<file path="config.mk">
export PLATFORM = asap7
export DESIGN_NAME = dense_layer_ctrl_flat
export DESIGN_NICKNAME = d
export VERILOG_FILES = /design/src/rtl/dense_layer_ctrl_pkg.sv /design/src/rtl/dense_layer_ctrl_if.sv /design/src/rtl/dense_layer_ctrl_watchdog.sv /design/src/rtl/dense_layer_ctrl.sv /design/src/flat_wrapper.sv
export SDC_FILE = /design/constraint.sdc
export NUM_CORES = 1
export LEC_CHECK = 0
export BUFFER_PORTS_ARGS = -buffer_cell BUFx2_ASAP7_75t_R
export CORE_UTILIZATION = 48
export CORNER = BC
export CTS_BUF_LIST = BUFx8_ASAP7_75t_R
export DETAILED_ROUTE_END_ITERATION = 10
export GPL_ROUTABILITY_DRIVEN = 0
export PLACE_DENSITY = 0.91
export SLEW_MARGIN = 40
export SYNTH_ARGS = -nofsm -noshare
export SYNTH_HDL_FRONTEND = slang
export SYNTH_SLANG_ARGS = --single-unit
</file>
<file path="constraint.sdc">
# times in ps, capacitances in fF
create_clock -name clk -period 195 [get_ports clk]
set_clock_uncertainty 20 [all_clocks]
set_input_delay 0 -clock clk [delete_from_list [all_inputs] [get_ports clk]]
set_output_delay 0 -clock clk [all_outputs]
set_load 5 [all_outputs]
</file>
<file path="src/rtl/dense_layer_ctrl_pkg.sv">
// Shared FSM encoding and width helpers for the dense-layer controller and its neuron datapath.
// Pure declarations: no latency, no backpressure.
package dense_layer_ctrl_pkg;

    typedef enum logic [2:0] {
        ST_IDLE    = 3'd0,
        ST_FETCH   = 3'd1,
        ST_WAIT_RD = 3'd2,
        ST_START   = 3'd3,
        ST_RUN     = 3'd4,
        ST_EMIT    = 3'd5,
        ST_DONE    = 3'd6
    } state_e;

    // Full-precision dot-product result width, shared with the neuron.
    function automatic int res_w(input int width);
        return 2 * width + 1;
    endfunction

    function automatic int addr_w(input int n);
        return (n > 1) ? $clog2(n) : 1;
    endfunction

endpackage

</file>
<file path="src/rtl/dense_layer_ctrl_if.sv">
// Scheduler, weight-memory and neuron signals of the dense-layer controller.
// Wires only: no latency, no backpressure.
interface dense_layer_ctrl_if
    import dense_layer_ctrl_pkg::*;
#(
    parameter int WIDTH = 8,
    parameter int SIZE  = 2,
    parameter int AW    = 2
);
    localparam int VW = WIDTH * SIZE;
    localparam int RW = res_w(WIDTH);

    logic                 start;
    logic [VW-1:0]        in_vec;
    logic                 busy;
    logic                 layer_done;
    logic                 err;

    logic                 w_rd_en;
    logic [AW-1:0]        w_addr;
    logic [VW-1:0]        w_rdata;

    logic                 n_reset;
    logic                 n_start;
    logic [VW-1:0]        n_weights;
    logic [VW-1:0]        n_inputs;
    logic signed [RW-1:0] n_result;
    logic                 n_valid;
    logic                 n_done;

    logic                 out_valid;
    logic [AW-1:0]        out_idx;
    logic signed [RW-1:0] out_data;

    modport master (
        input  start, in_vec, w_rdata, n_result, n_valid, n_done,
        output busy, layer_done, err, w_rd_en, w_addr, n_reset, n_start,
               n_weights, n_inputs, out_valid, out_idx, out_data
    );

    modport slave (
        output start, in_vec, w_rdata, n_result, n_valid, n_done,
        input  busy, layer_done, err, w_rd_en, w_addr, n_reset, n_start,
               n_weights, n_inputs, out_valid, out_idx, out_data
    );

endinterface

</file>
<file path="src/rtl/dense_layer_ctrl_watchdog.sv">
// RUN-state watchdog: expire_o rises on the cycle the count would reach TIMEOUT-1.
// Combinational expire from registered count; no backpressure.
module dense_layer_ctrl_watchdog #(
    parameter int TIMEOUT = 64
) (
    input  logic clk,
    input  logic rst,
    input  logic clr_i,
    input  logic en_i,
    output logic expire_o
);
    localparam int CW = $clog2(TIMEOUT) + 1;

    logic [CW-1:0] cnt_q, cnt_d;

    assign expire_o = en_i && (cnt_q == CW'(TIMEOUT - 2));

    always_comb begin
        cnt_d = cnt_q;
        if (clr_i) begin
            cnt_d = '0;
        end else if (en_i && !expire_o) begin
            cnt_d = cnt_q + CW'(1);
        end
    end

    always_ff @(posedge clk or posedge rst) begin
        if (rst) begin
            cnt_q <= '0;
        end else begin
            cnt_q <= cnt_d;
        end
    end

endmodule

</file>
<file path="src/rtl/dense_layer_ctrl.sv">
// Time-shares one neuron across NUM_NEURONS rows: fetch weights, run, ReLU, emit (idx, value).
// Row latency 4 + neuron RUN cycles; start is dropped while busy, no output backpressure.
module dense_layer_ctrl
    import dense_layer_ctrl_pkg::*;
#(
    parameter int WIDTH       = 8,
    parameter int SIZE        = 2,
    parameter int NUM_NEURONS = 4,
    parameter int AW          = addr_w(NUM_NEURONS),
    parameter int RELU        = 0,
    parameter int TIMEOUT     = 64
) (
    input logic              clk,
    input logic              reset,
    dense_layer_ctrl_if.master bus
);
    localparam int VW = WIDTH * SIZE;
    localparam int RW = res_w(WIDTH);
    localparam logic [AW-1:0] LAST_IDX = AW'(NUM_NEURONS - 1);

    state_e               state_q, state_d;
    logic [AW-1:0]        idx_q, idx_d;
    logic                 err_q, err_d;
    logic [VW-1:0]        vec_q;
    logic [VW-1:0]        wgt_q;
    logic [AW-1:0]        oidx_q;
    logic signed [RW-1:0] odat_q;
    logic signed [RW-1:0] relu_res;

    logic busy, layer_done, w_rd_en, n_reset, n_start, out_valid;
    logic wd_clr, wd_en, wd_exp;

    dense_layer_ctrl_watchdog #(.TIMEOUT(TIMEOUT)) u_wd (
        .clk      (clk),
        .rst      (reset),
        .clr_i    (wd_clr),
        .en_i     (wd_en),
        .expire_o (wd_exp)
    );

    // Sign-bit clamp only; the result width is passed through unchanged.
    assign relu_res = ((RELU != 0) && bus.n_result[RW-1]) ? '0 : bus.n_result;

    always_comb begin
        state_d    = state_q;
        idx_d      = idx_q;
        err_d      = err_q;
        wd_clr     = 1'b0;
        wd_en      = 1'b0;
        busy       = 1'b1;
        layer_done = 1'b0;
        w_rd_en    = 1'b0;
        n_reset    = 1'b0;
        n_start    = 1'b0;
        out_valid  = 1'b0;
        case (state_q)
            ST_IDLE: begin
                busy    = 1'b0;
                n_reset = 1'b1;
                if (bus.start) begin
                    idx_d   = '0;
                    err_d   = 1'b0;
                    state_d = ST_FETCH;
                end
            end
            ST_FETCH: begin
                w_rd_en = 1'b1;
                n_reset = 1'b1;
                state_d = ST_WAIT_RD;
            end
            ST_WAIT_RD: state_d = ST_START;
            ST_START: begin
                n_start = 1'b1;
                wd_clr  = 1'b1;
                state_d = ST_RUN;
            end
            ST_RUN: begin
                wd_en = 1'b1;
                if (bus.n_done) begin
                    if (bus.n_valid) begin
                        state_d = ST_EMIT;
                    end else begin
                        err_d   = 1'b1;
                        state_d = ST_DONE;
                    end
                end else if (wd_exp) begin
                    err_d   = 1'b1;
                    state_d = ST_DONE;
                end
            end
            ST_EMIT: begin
                out_valid = 1'b1;
                if (idx_q == LAST_IDX) begin
                    state_d = ST_DONE;
                end else begin
                    idx_d   = idx_q + AW'(1);
                    state_d = ST_FETCH;
                end
            end
            ST_DONE: begin
                layer_done = 1'b1;
                state_d    = ST_IDLE;
            end
            default: state_d = ST_IDLE;
        endcase
    end

    always_ff @(posedge clk or posedge reset) begin
        if (reset) begin
            state_q <= ST_IDLE;
            idx_q   <= '0;
            err_q   <= 1'b0;
            vec_q   <= '0;
            wgt_q   <= '0;
            oidx_q  <= '0;
            odat_q  <= '0;
        end else begin
            state_q <= state_d;
            idx_q   <= idx_d;
            err_q   <= err_d;
            if (state_q == ST_IDLE && bus.start) begin
                vec_q <= bus.in_vec;
            end
            if (state_q == ST_WAIT_RD) begin
                wgt_q <= bus.w_rdata;
            end
            // Output registers change only on entry to EMIT, so they hold between rows.
            if (state_q == ST_RUN && bus.n_done && bus.n_valid) begin
                oidx_q <= idx_q;
                odat_q <= relu_res;
            end
        end
    end

    assign bus.busy       = busy;
    assign bus.layer_done = layer_done;
    assign bus.err        = err_q;
    assign bus.w_rd_en    = w_rd_en;
    assign bus.w_addr     = idx_q;
    assign bus.n_reset    = n_reset;
    assign bus.n_start    = n_start;
    assign bus.n_weights  = wgt_q;
    assign bus.n_inputs   = vec_q;
    assign bus.out_valid  = out_valid;
    assign bus.out_idx    = oidx_q;
    assign bus.out_data   = odat_q;

endmodule

</file>
<file path="src/flat_wrapper.sv">
// flat-port wrapper written by rule: the top's interface ports become plain ports
module dense_layer_ctrl_flat import dense_layer_ctrl_pkg::*;
#(
    parameter int WIDTH       = 8,
    parameter int SIZE        = 2,
    parameter int NUM_NEURONS = 4,
    parameter int AW          = addr_w(NUM_NEURONS),
    parameter int RELU        = 0,
    parameter int TIMEOUT     = 64
)
  (clk, reset, bus_start, bus_in_vec, bus_w_rdata, bus_n_result, bus_n_valid, bus_n_done, bus_busy, bus_layer_done, bus_err, bus_w_rd_en, bus_w_addr, bus_n_reset, bus_n_start, bus_n_weights, bus_n_inputs, bus_out_valid, bus_out_idx, bus_out_data);
  dense_layer_ctrl_if #(.WIDTH(WIDTH), .SIZE(SIZE), .AW(AW)) bus_i ();
  input logic clk;
  input logic reset;
  input wire logic [$bits(bus_i.start)-1:0] bus_start;
  input wire logic [$bits(bus_i.in_vec)-1:0] bus_in_vec;
  input wire logic [$bits(bus_i.w_rdata)-1:0] bus_w_rdata;
  input wire logic [$bits(bus_i.n_result)-1:0] bus_n_result;
  input wire logic [$bits(bus_i.n_valid)-1:0] bus_n_valid;
  input wire logic [$bits(bus_i.n_done)-1:0] bus_n_done;
  output wire logic [$bits(bus_i.busy)-1:0] bus_busy;
  output wire logic [$bits(bus_i.layer_done)-1:0] bus_layer_done;
  output wire logic [$bits(bus_i.err)-1:0] bus_err;
  output wire logic [$bits(bus_i.w_rd_en)-1:0] bus_w_rd_en;
  output wire logic [$bits(bus_i.w_addr)-1:0] bus_w_addr;
  output wire logic [$bits(bus_i.n_reset)-1:0] bus_n_reset;
  output wire logic [$bits(bus_i.n_start)-1:0] bus_n_start;
  output wire logic [$bits(bus_i.n_weights)-1:0] bus_n_weights;
  output wire logic [$bits(bus_i.n_inputs)-1:0] bus_n_inputs;
  output wire logic [$bits(bus_i.out_valid)-1:0] bus_out_valid;
  output wire logic [$bits(bus_i.out_idx)-1:0] bus_out_idx;
  output wire logic [$bits(bus_i.out_data)-1:0] bus_out_data;
  assign bus_i.start = bus_start;
  assign bus_i.in_vec = bus_in_vec;
  assign bus_i.w_rdata = bus_w_rdata;
  assign bus_i.n_result = bus_n_result;
  assign bus_i.n_valid = bus_n_valid;
  assign bus_i.n_done = bus_n_done;
  assign bus_busy = bus_i.busy;
  assign bus_layer_done = bus_i.layer_done;
  assign bus_err = bus_i.err;
  assign bus_w_rd_en = bus_i.w_rd_en;
  assign bus_w_addr = bus_i.w_addr;
  assign bus_n_reset = bus_i.n_reset;
  assign bus_n_start = bus_i.n_start;
  assign bus_n_weights = bus_i.n_weights;
  assign bus_n_inputs = bus_i.n_inputs;
  assign bus_out_valid = bus_i.out_valid;
  assign bus_out_idx = bus_i.out_idx;
  assign bus_out_data = bus_i.out_data;
  dense_layer_ctrl #(.WIDTH(WIDTH), .SIZE(SIZE), .NUM_NEURONS(NUM_NEURONS), .AW(AW), .RELU(RELU), .TIMEOUT(TIMEOUT)) u_core (.clk(clk), .reset(reset), .bus(bus_i));
endmodule
</file>
==> results.ini, run 1 <==
[outcome]
status = finished with violations
violations = setup timing

[setup_path]
cp.depth = 5
crit_family = simple AND/OR/NAND/NOR gates
worst-setup-path-type = reg -> reg
end_kind = register
timing.rr.start = u_core.state_q[2]
reg2reg_depth = 5
critPathRequiredTime_ps = 201
max_stage_delay_ps = 49
critPathMaxFanout = 10
crit_end = u_core.bus.out_data[16]
startpoint_type = register
cp_data_arrival_time_ps = 202
cp_slowest_cell = DFFASRHQNx1
reg2reg_to = u_core.bus.out_data[16]
crit_chain = BUFx3, OR4x2, BUFx6f, NAND2x1, OA21x2
path_buf_inv = 2
worstSetupStartpoint = u_core.state_q[2]
r2r_slack_ps = -1

[placement]
place_inst = 550
io_buffers = 113
pre_cts_ws_ps = 7.03
dp_hpwl_um = 691

[cts]
cts_sinks = 64
clk_latency_ps = 40
cts.path.max_buffers = 2
path_clk_slew_ps = 11
cts_buffers = 9
htreeDepth = 3
cts_root_buf = BUFx8
cts_tree = done

[die]
die_h_um = 11.6
core-area_sq_um = 89.8
initial_core_util_pct = 48.8
io_pins = 114
rows = 35
chipWidth_um = 11.6
fp.dieArea_sq_um = 133

[timing]
setup_slack_ps = -1.18
worst_pin_slew_ps = 60.3
hold_ws_ps = 2.36
relSlewSlack_pct = 81.1
hold_viol_final = 0
fin_crit_sh_pct = 101
rsz0062_at_grt = true
period_needed_ps = 196
fmax_mhz = 5100
setup_viol = 3
slew_viol_final = 0

[pwr]
cellPowerDensity_nw_per_um2 = 43700
peakVddDrop_uv = 14300
finalPower_mw = 3.34
p_leak_nw = 41.0

[routing]
vias_per_cell = 5.91
ant_nets = 0
dr_total_vias = 4653
drcViolationCount = 0
first_iter_violations = 72
drt_wl_total_um = 1410
wire_per_inst_um = 1.79
drtPass1Iterations = 4

[global_routing]
gr-total-overflow = 0
grt_pass1_vias = 3945
grt_use_total_pct = 10.7
grt_max_degree = 28
grt_pass1_wl_um = 1840

[synth]
syn_avg_cell_area_sq_um = 0.146
synth_common_cells = DFFASRHQNx1 (64), INVx1 (60), OA21x2 (52), NAND2x1 (39), AO21x1 (20)
synth_ff_type = DFFASRHQNx1
yosys.area.top_type_share_pct = 55.4
synth_top_area_cell = DFFASRHQNx1
synthCells = 301
async_flop_share_pct = 100
synth-seq-cells = 64
yosysUniqueCellTypes = 27
synth_area_leaders = DFFASRHQNx1 (55%), OA21x2 (12%), NAND2x1 (7.8%)
synth_warnings = 1
ys_seq_area_share_pct = 55.4
synth_most_common_cell = DFFASRHQNx1
netlist_area_sq_um = 43.8

[cells_and_area]
nets = 767
fillCellCount = 321
diodes = 0
syn_to_final_growth_pct = 74.7
drive_gt1_share_pct = 61.8
fin_cells = 787

[flow_run]
timing.max_cap.violations = 0

[worst_hold_path]
hold_path_class = in -> reg

## cells in the final DEF, fill, tap and decap left out, types with 2 or more instances in the layout
cell / count
OR3x1: 4
INVx2: 5
XOR2x2: 3
AND2x2: 3
NAND2x1: 39
OR4x2: 2
INVx1: 59
NOR2x1: 2
AO21x1: 20
OR4x1: 3
BUFx8: 13
AND3x2: 2
AND3x1: 8
OAI21x1: 3
OA211x2: 3
OR2x2: 2
BUFx6f: 8
AOI21x1: 3
TIEHIx1: 64
OA21x2: 52
DFFASRHQNx1: 64
BUFx3: 21
BUFx2: 324
## flip-flops by register name, indices dropped and copies added (netlist names)
register and cells:
u_core.bus.err 1, u_core.bus.n_inputs 16, u_core.bus.n_weights 16, u_core.bus.out_data 17, u_core.bus.out_idx 2, u_core.bus.w_addr 2, u_core.state_q 3, u_core.u_wd.cnt_q 7
## worst register-to-register path, stage by stage (launching register included)
cell	delay [ps]
DFFASRHQNx1	49
BUFx3	21
OR4x2	40
BUFx6f	22
NAND2x1	12
OA21x2	17
## layer usage
layer	global-route usage [%]	routed length (um)	up-vias
M1	-	-	1705
M2	21.3	414	2479
M3	22.8	757	377
M4	3.57	152	90
M5	4.65	82	2
M6	0	0	0
M7	0	0	-
## logic make-up (layout without fill, tap and decap cells)
family          after synthesis  count (layout)  synth area share (%)
xor+xnor                      3               3                  1.10
buf+inv                      79             432                  9.39
other cells                   1              64                0.0999
compound gates               83              83                  19.1
simple gates                 71              71                  14.9
flops                        64              64                  55.4
## layout make-up
type | instances | area (sq um) | share of cell area [%]
clock buffer | 13 | 2.27 | 2.97
clock inverter | 2 | 0.146 | 0.191
inverter | 63 | 2.81 | 3.68
multi-input combinational | 157 | 15.4 | 20.2
sequential | 64 | 24.3 | 31.7
tap | 70 | 2.04 | 2.67
tie | 64 | 2.80 | 3.66
timing repair buffer | 354 | 26.7 | 34.9
## where the power goes
part           switching [mW]  internal, mW
combinational           0.996         0.871
sequential              0.157         0.827
clock                   0.186         0.304
## stage by stage
stage | setup TNS (ps) | utilization, % | cell area (sq um)
2_1_floorplan | -6.46 | - | 46.6
3_3_place_gp | 0 | 64.1 | 57.6
3_5_place_dp | 0 | 64.1 | 57.6
4_1_cts | -1.05 | 76.8 | 68.9
5_1_grt | -35.6 | 85.2 | 76.5
6_report | -2.21 | 85.2 | 76.5
## worst min path at each step
stage / endpoint / depth (start not counted) / slack (ps) / startpoint
2_1_floorplan: u_core.bus.n_inputs[0] / 1 / -15 / bus_in_vec[0]
3_3_place_gp: u_core.bus.n_weights[12] / 2 / -6 / reset
3_5_place_dp: u_core.bus.n_weights[12] / 2 / -6 / reset
4_1_cts: u_core.bus.out_data[9] / 4 / -22 / bus_n_result[9]
5_1_grt: u_core.bus.out_data[13] / 6 / 2 / bus_n_result[13]
6_report: u_core.bus.n_weights[5] / 6 / 2 / bus_w_rdata[5]
## timing repair
| action | CTS | global route |
|---|---|---|
| endpoints found under the hold margin | 118 | 49 |
| gates resized for setup | 2 | 5 |
| hold buffers | 115 | 96 |
| pin swaps | 1 | 1 |
| setup buffers | 5 | 4 |
| endpoints found under the setup margin | 2 | 24 |
| cloned | 0 | 2 |
Note: power is estimated with default switching activity, not from simulation.
==> run 2, diff against run 1 <==
==> constraint.sdc (replaced) <==
# times in ps, capacitances in fF
create_clock -name clk -period 170 [get_ports clk]
set_clock_uncertainty 20 [all_clocks]
set_input_delay 0 -clock clk [delete_from_list [all_inputs] [get_ports clk]]
set_output_delay 0 -clock clk [all_outputs]
set_load 5 [all_outputs]
==> run 2 against run 1 <==
The flow still finishes with violations (setup timing); final cell count grew 3.0%; maximum frequency shrank 1.1%; worst hold slack lost 0.90 ps; die area is the same; critical path type unchanged; critical endpoint is now u_core.bus.out_data[12].
==> results.ini, run 2 (same netlist as run 1, synthesis figures left out) <==
[timing]
setup_viol = 70  ; was 3
hold_viol_final = 0  ; unchanged
slew_viol_final = 0  ; unchanged
setup_slack_ps = -28.3  ; was -1.18 ps
period_needed_ps = 198  ; was 196 ps
relSlewSlack_pct = 61.7  ; was 81.1%
worst_pin_slew_ps = 123  ; was 60.3 ps
rsz0062_at_grt = true  ; unchanged
fin_crit_sh_pct = 117  ; was 101%
hold_ws_ps = 1.46  ; was 2.36 ps
fmax_mhz = 5040  ; was 5100 MHz

[outcome]
status = finished with violations  ; unchanged
violations = setup timing  ; unchanged

[cells_and_area]
diodes = 0  ; unchanged
largest_register_ffs = 17  ; unchanged
layout_commonest_cell = BUFx2  ; unchanged
fin_cells = 811  ; was 787
final_cell_mix = BUFx2 (318), DFFASRHQNx1 (64), TIEHIx1 (64)  ; was BUFx2 (324), DFFASRHQNx1 (64), TIEHIx1 (64)
multi_input_area_sq_um = 17.0  ; was 15.4 sq um
fillCellCount = 250  ; was 321
syn_to_final_growth_pct = 86.4  ; was 74.7%
nets = 790  ; was 767
seq_area_sq_um = 24.3  ; unchanged
drive_gt1_share_pct = 65.7  ; was 61.8%

[cts]
cts_root_buf = BUFx8  ; unchanged
cts_buffers = 9  ; unchanged
cts_tree = done  ; unchanged
cts_sinks = 64  ; unchanged
htreeDepth = 3  ; unchanged
clk_latency_ps = 40  ; about the same
path_clk_slew_ps = 11  ; about the same
cts.path.max_buffers = 2  ; unchanged

[die]
chipWidth_um = 11.6  ; unchanged
fp.dieArea_sq_um = 133  ; unchanged
initial_core_util_pct = 48.8  ; unchanged
core-area_sq_um = 89.8  ; unchanged
rows = 35  ; unchanged
die_h_um = 11.6  ; unchanged
io_pins = 114  ; unchanged

[pwr]
p_leak_nw = 48.0  ; was 41.0 nW
cellPowerDensity_nw_per_um2 = 52300  ; was 43700 nW/um^2
combPwrFrac_pct = 60.0  ; was 55.9%
swShare_pct = 40.7  ; was 40.1%
switchingPower_mw = 1.74  ; was 1.34 mW
p_clk_share_pct = 12.8  ; was 14.7%
peakVddDrop_uv = 18600  ; was 14300 uV
intPower_mw = 2.53  ; was 2.00 mW
seq_power_share_pct = 27.3  ; was 29.5%

[routing]
wire_per_inst_um = 2.06  ; was 1.79 um
vias_per_cell = 5.94  ; was 5.91
routed.top_layer = M5
drtPass1Iterations = 4  ; unchanged
drt_wl_total_um = 1670  ; was 1410 um
wl_m3_um = 955  ; was 757 um
drcViolationCount = 0  ; unchanged
first_iter_violations = 80  ; was 72
dr_total_vias = 4816  ; was 4653
routed-wl-m4_um = 166  ; was 152 um
wl_m2_um = 464  ; was 414 um
ant_nets = 0  ; unchanged

[placement]
io_buffers = 113  ; unchanged
place_inst = 559  ; was 550
dp_hpwl_um = 717  ; was 691 um
pre_cts_ws_ps = -19.1  ; was 7.03 ps

[setup_path]
cp_slowest_cell = DFFASRHQNx1  ; unchanged
startpoint_type = register  ; unchanged
crit_end = u_core.bus.out_data[12]  ; was u_core.bus.out_data[16]
cp_data_arrival_time_ps = 206  ; was 202 ps
worst-setup-path-type = reg -> reg  ; unchanged
cp.depth = 6  ; was 5
crit_chain = BUFx3, INVx4, OR4x2, BUFx4f, NAND2x1, OA21x2  ; was BUFx3, OR4x2, BUFx6f, NAND2x1, OA21x2
crit_family = simple AND/OR/NAND/NOR gates  ; unchanged
reg2reg_to = u_core.bus.out_data[12]  ; was u_core.bus.out_data[16]
critPathRequiredTime_ps = 177  ; was 201 ps
reg2reg_depth = 6  ; was 5
worstSetupStartpoint = u_core.state_q[1]  ; was u_core.state_q[2]
r2r_slack_ps = -28  ; was -1 ps
end_kind = register  ; unchanged
path_buf_inv = 3  ; was 2
timing.rr.start = u_core.state_q[1]  ; was u_core.state_q[2]
max_stage_delay_ps = 47  ; was 49 ps
critPathMaxFanout = 8  ; was 10

[global_routing]
grt_max_degree = 65  ; was 28
gr-total-overflow = 0  ; unchanged
grt_use_total_pct = 12.1  ; was 10.7%
grt_pass1_vias = 4218  ; was 3945
grt_pass1_wl_um = 2060  ; was 1840 um

[worst_hold_path]
hold_path_class = in -> reg  ; unchanged
min_from = bus_n_valid  ; was bus_w_rdata[5]

[flow_run]
timing.max_cap.violations = 0  ; unchanged

-- run 2: power by group through the flow --
stage	Sequential, mW	Clock [mW]	Combinational, mW
6_report	1.16	0.544	2.56
5_1_grt	1.17	0.557	2.62
4_1_cts	1.14	0.534	2.37
3_5_place_dp	1.16	0	2.03
3_3_place_gp	1.15	0	2.00
2_1_floorplan	1.13	0	1.60
-- run 2: worst reg2reg max path, stage by stage, from the launching register on --
cell and delay [ps]:
DFFASRHQNx1 47, BUFx3 18, INVx4 7, OR4x2 40
BUFx4f 23, NAND2x1 14, OA21x2 18
-- run 2: through the flow --
step | setup TNS, ps | utilization [%] | total power, mW | instance area [sq um]
finish | -1457 | 90.9 | 4.27 | 81.6
global route | -1590 | 90.9 | 4.35 | 81.6
CTS | -984 | 82.7 | 4.05 | 74.3
detailed placement | -780 | 66.3 | 3.19 | 59.6
global placement | -685 | 66.3 | 3.15 | 59.6
floorplan | -387 | - | 2.73 | 48.4
-- run 2: final cells by class --
cell class                 instances  share of cell area, %
tie                               64                   3.43
multi-input combinational        157                   20.8
timing repair buffer             377                   37.1
tap                               70                   2.50
clock buffer                      11                   2.36
inverter                          63                   3.61
clock inverter                     5                  0.464
sequential                        64                   29.7
-- run 2: how the worst min path moves through the flow --
stage / end / cells past startpoint
2_1_floorplan: u_core.bus.n_weights[0] / 1
3_3_place_gp: u_core.bus.out_data[9] / 2
3_5_place_dp: u_core.bus.out_data[7] / 2
4_1_cts: u_core.bus.n_weights[3] / 4
5_1_grt: u_core.state_q[1] / 7
6_report: u_core.state_q[1] / 7
-- run 2: repair_timing --
action | CTS | global route
setup buffers | 14 | 7
hold buffers | 120 | 90
gates resized for setup | 52 | 7
gates cloned | 6 | 0
endpoints found under the setup margin | 70 | 69
pin swaps | 14 | 11
endpoints found under the hold margin | 116 | 54
-- run 2: layer usage --
layer  vias up  GRT usage (%)
M7           -              0
M6           0              0
M5           0           4.19
M4          90           3.72
M3         465           27.7
M2        2509           23.2
M1        1752              -
==> run 3, diff against run 2 <==
==> constraint.sdc (replaced) <==
# times in ps, capacitances in fF
create_clock -name clk -period 170 [get_ports clk]
set_clock_uncertainty 20 [all_clocks]
set_input_delay 17 -clock clk [delete_from_list [all_inputs] [get_ports clk]]
set_output_delay 17 -clock clk [all_outputs]
set_load 5 [all_outputs]
==> run 3 against run 2 <==
The flow still finishes with violations (setup timing); sequential share of layout area is 0.60 points higher; largest power group unchanged; global-route usage decreased by 0.18 points; first-iteration DRC count up 20%; register-to-register slack lost 7 ps; critical path depth is the same; maximum frequency is 3.5% lower; via count is 5.9% lower; setup slack worse by 7.3 ps; combinational power increased by 5%.
==> results.ini, run 3 (same netlist as run 1, synthesis figures left out) <==
[cells_and_area]
final_cell_mix = BUFx2 (262), DFFASRHQNx1 (64), TIEHIx1 (64)  ; was BUFx2 (318), DFFASRHQNx1 (64), TIEHIx1 (64)
drive_gt1_share_pct = 65.6  ; was 65.7%
syn_to_final_growth_pct = 82.7  ; was 86.4%
largest_register_ffs = 17  ; unchanged
diodes = 0  ; unchanged
layout_commonest_cell = BUFx2  ; unchanged
fillCellCount = 276  ; was 250
nets = 744  ; was 790

[die]
chipWidth_um = 11.6  ; unchanged
core-area_sq_um = 89.8  ; unchanged
initial_core_util_pct = 48.8  ; unchanged
rows = 35  ; unchanged
fp.dieArea_sq_um = 133  ; unchanged
die_h_um = 11.6  ; unchanged
io_pins = 114  ; unchanged

[global_routing]
grt_max_degree = 24  ; was 65
grt_pass1_wl_um = 2040  ; was 2060 um
gr-total-overflow = 0  ; unchanged
grt_use_total_pct = 11.9  ; was 12.1%
grt_pass1_vias = 4261  ; was 4218

[cts]
cts_tree = done  ; unchanged
cts_root_buf = BUFx8  ; unchanged
cts_buffers = 9  ; unchanged
cts.path.max_buffers = 2  ; unchanged
path_clk_slew_ps = 12  ; was 11 ps
clk_latency_ps = 41  ; was 40 ps
cts_sinks = 64  ; unchanged
htreeDepth = 3  ; unchanged

[routing]
drcViolationCount = 0  ; unchanged
drtPass1Iterations = 4  ; unchanged
wire_per_inst_um = 1.96  ; was 2.06 um
vias_per_cell = 5.92  ; was 5.94
drt_wl_total_um = 1500  ; was 1670 um
ant_nets = 0  ; unchanged
wl_m3_um = 813  ; was 955 um
first_iter_violations = 96  ; was 80
wl_m2_um = 426  ; was 464 um
routed-wl-m4_um = 167  ; was 166 um
dr_total_vias = 4531  ; was 4816

[timing]
setup_slack_ps = -35.6  ; was -28.3 ps
fmax_mhz = 4860  ; was 5040 MHz
setup_viol = 69  ; was 70
fin_crit_sh_pct = 121  ; was 117%
rsz0062_at_grt = true  ; unchanged
hold_viol_final = 0  ; unchanged
slew_viol_final = 0  ; unchanged
worst_pin_slew_ps = 72.9  ; was 123 ps
period_needed_ps = 206  ; was 198 ps
relSlewSlack_pct = 77.2  ; was 61.7%

[setup_path]
cp_data_arrival_time_ps = 213  ; was 206 ps
startpoint_type = register  ; unchanged
reg2reg_to = u_core.bus.out_data[2]  ; was u_core.bus.out_data[12]
cp.depth = 6  ; unchanged
cp_slowest_cell = DFFASRHQNx1  ; unchanged
max_stage_delay_ps = 46  ; was 47 ps
critPathRequiredTime_ps = 177  ; about the same
critPathMaxFanout = 8  ; unchanged
reg2reg_depth = 6  ; unchanged
path_buf_inv = 3  ; unchanged
worstSetupStartpoint = u_core.state_q[2]  ; was u_core.state_q[1]
r2r_slack_ps = -36  ; was -28 ps
crit_chain = BUFx3, BUFx6f, OR4x2, BUFx12f, NAND2x2, OA21x2  ; was BUFx3, INVx4, OR4x2, BUFx4f, NAND2x1, OA21x2
end_kind = register  ; unchanged
timing.rr.start = u_core.state_q[2]  ; was u_core.state_q[1]
worst-setup-path-type = reg -> reg  ; unchanged
crit_family = buffers and inverters  ; was simple AND/OR/NAND/NOR gates
crit_end = u_core.bus.out_data[2]  ; was u_core.bus.out_data[12]

[placement]
pre_cts_ws_ps = -20.3  ; was -19.1 ps
io_buffers = 113  ; unchanged
dp_hpwl_um = 709  ; was 717 um

[pwr]
finalPower_mw = 4.36  ; was 4.27 mW
peakVddDrop_uv = 18400  ; was 18600 uV
p_leak_nw = 49.0  ; was 48.0 nW
cellPowerDensity_nw_per_um2 = 54400  ; was 52300 nW/um^2

[worst_hold_path]
whs_path_depth = 3  ; was 7
hold_path_class = in -> reg  ; unchanged

[flow_run]
timing.max_cap.violations = 0  ; unchanged

[outcome]
violations = setup timing  ; unchanged
status = finished with violations  ; unchanged

==> run 3: area by class of cell <==
type	instances	area, sq um	share of cell area, %
multi-input combinational	157	17.8	22.3
clock inverter	7	0.467	0.583
inverter	63	2.93	3.66
tie	64	2.80	3.50
sequential	64	24.3	30.3
clock buffer	9	1.57	1.97
timing repair buffer	331	28.1	35.1
tap	70	2.04	2.55
==> run 3: where the power goes <==
group          internal [mW]  switching [mW]  total [mW]
logic                   1.39            1.30        2.69
registers              0.949           0.229        1.18
clock network          0.255           0.229       0.485
==> run 3: tightest hold or removal path: cells and delay by family <==
kind	cells	cell delay [ps]
compound gates	2	33
buf+inv	1	25
==> run 3: layer usage <==
layer  GRT usage (%)  part of all wire [%]
M5              5.17                   6.3
M6                 0                     0
M3              26.0                    54
M4              4.28                    11
M7                 0                     0
M2              22.8                    28
==> run 3: metrics by stage <==
step | setup TNS (ps) | instances | hold WS, ps | utilization, % | area (sq um)
finish | -2023 | 765 | 4.34 | 89.1 | 80.0
global route | -2161 | 765 | 4.80 | 89.1 | 80.0
CTS | -1293 | 721 | -5.27 | 84.3 | 75.7
detailed placement | -949 | 558 | 13.5 | 66.4 | 59.6
global placement | -810 | 558 | 13.4 | 66.4 | 59.6
floorplan | -387 | 364 | 1.88 | - | 48.4
==> run 3: what timing repair did <==
| action | in CTS | in global routing |
|---|---|---|
| resized for setup | 52 | 21 |
| pin swaps | 12 | 12 |
| hold buffers | 121 | 34 |
| hold endpoints to repair | 71 | 34 |
| setup buffers | 19 | 12 |
| gates cloned | 7 | 0 |
| endpoints found under the setup margin | 71 | 69 |
==> run 3: worst min path at each step <==
stage,start,endpoint
2_1_floorplan,bus_w_rdata[0],u_core.bus.n_weights[0]
6_report,bus_start,u_core.bus.n_inputs[14]
3_5_place_dp,bus_w_rdata[5],u_core.bus.n_weights[5]
5_1_grt,bus_start,u_core.bus.n_inputs[14]
3_3_place_gp,bus_in_vec[6],u_core.bus.n_inputs[6]
4_1_cts,bus_in_vec[0],u_core.bus.n_inputs[0]
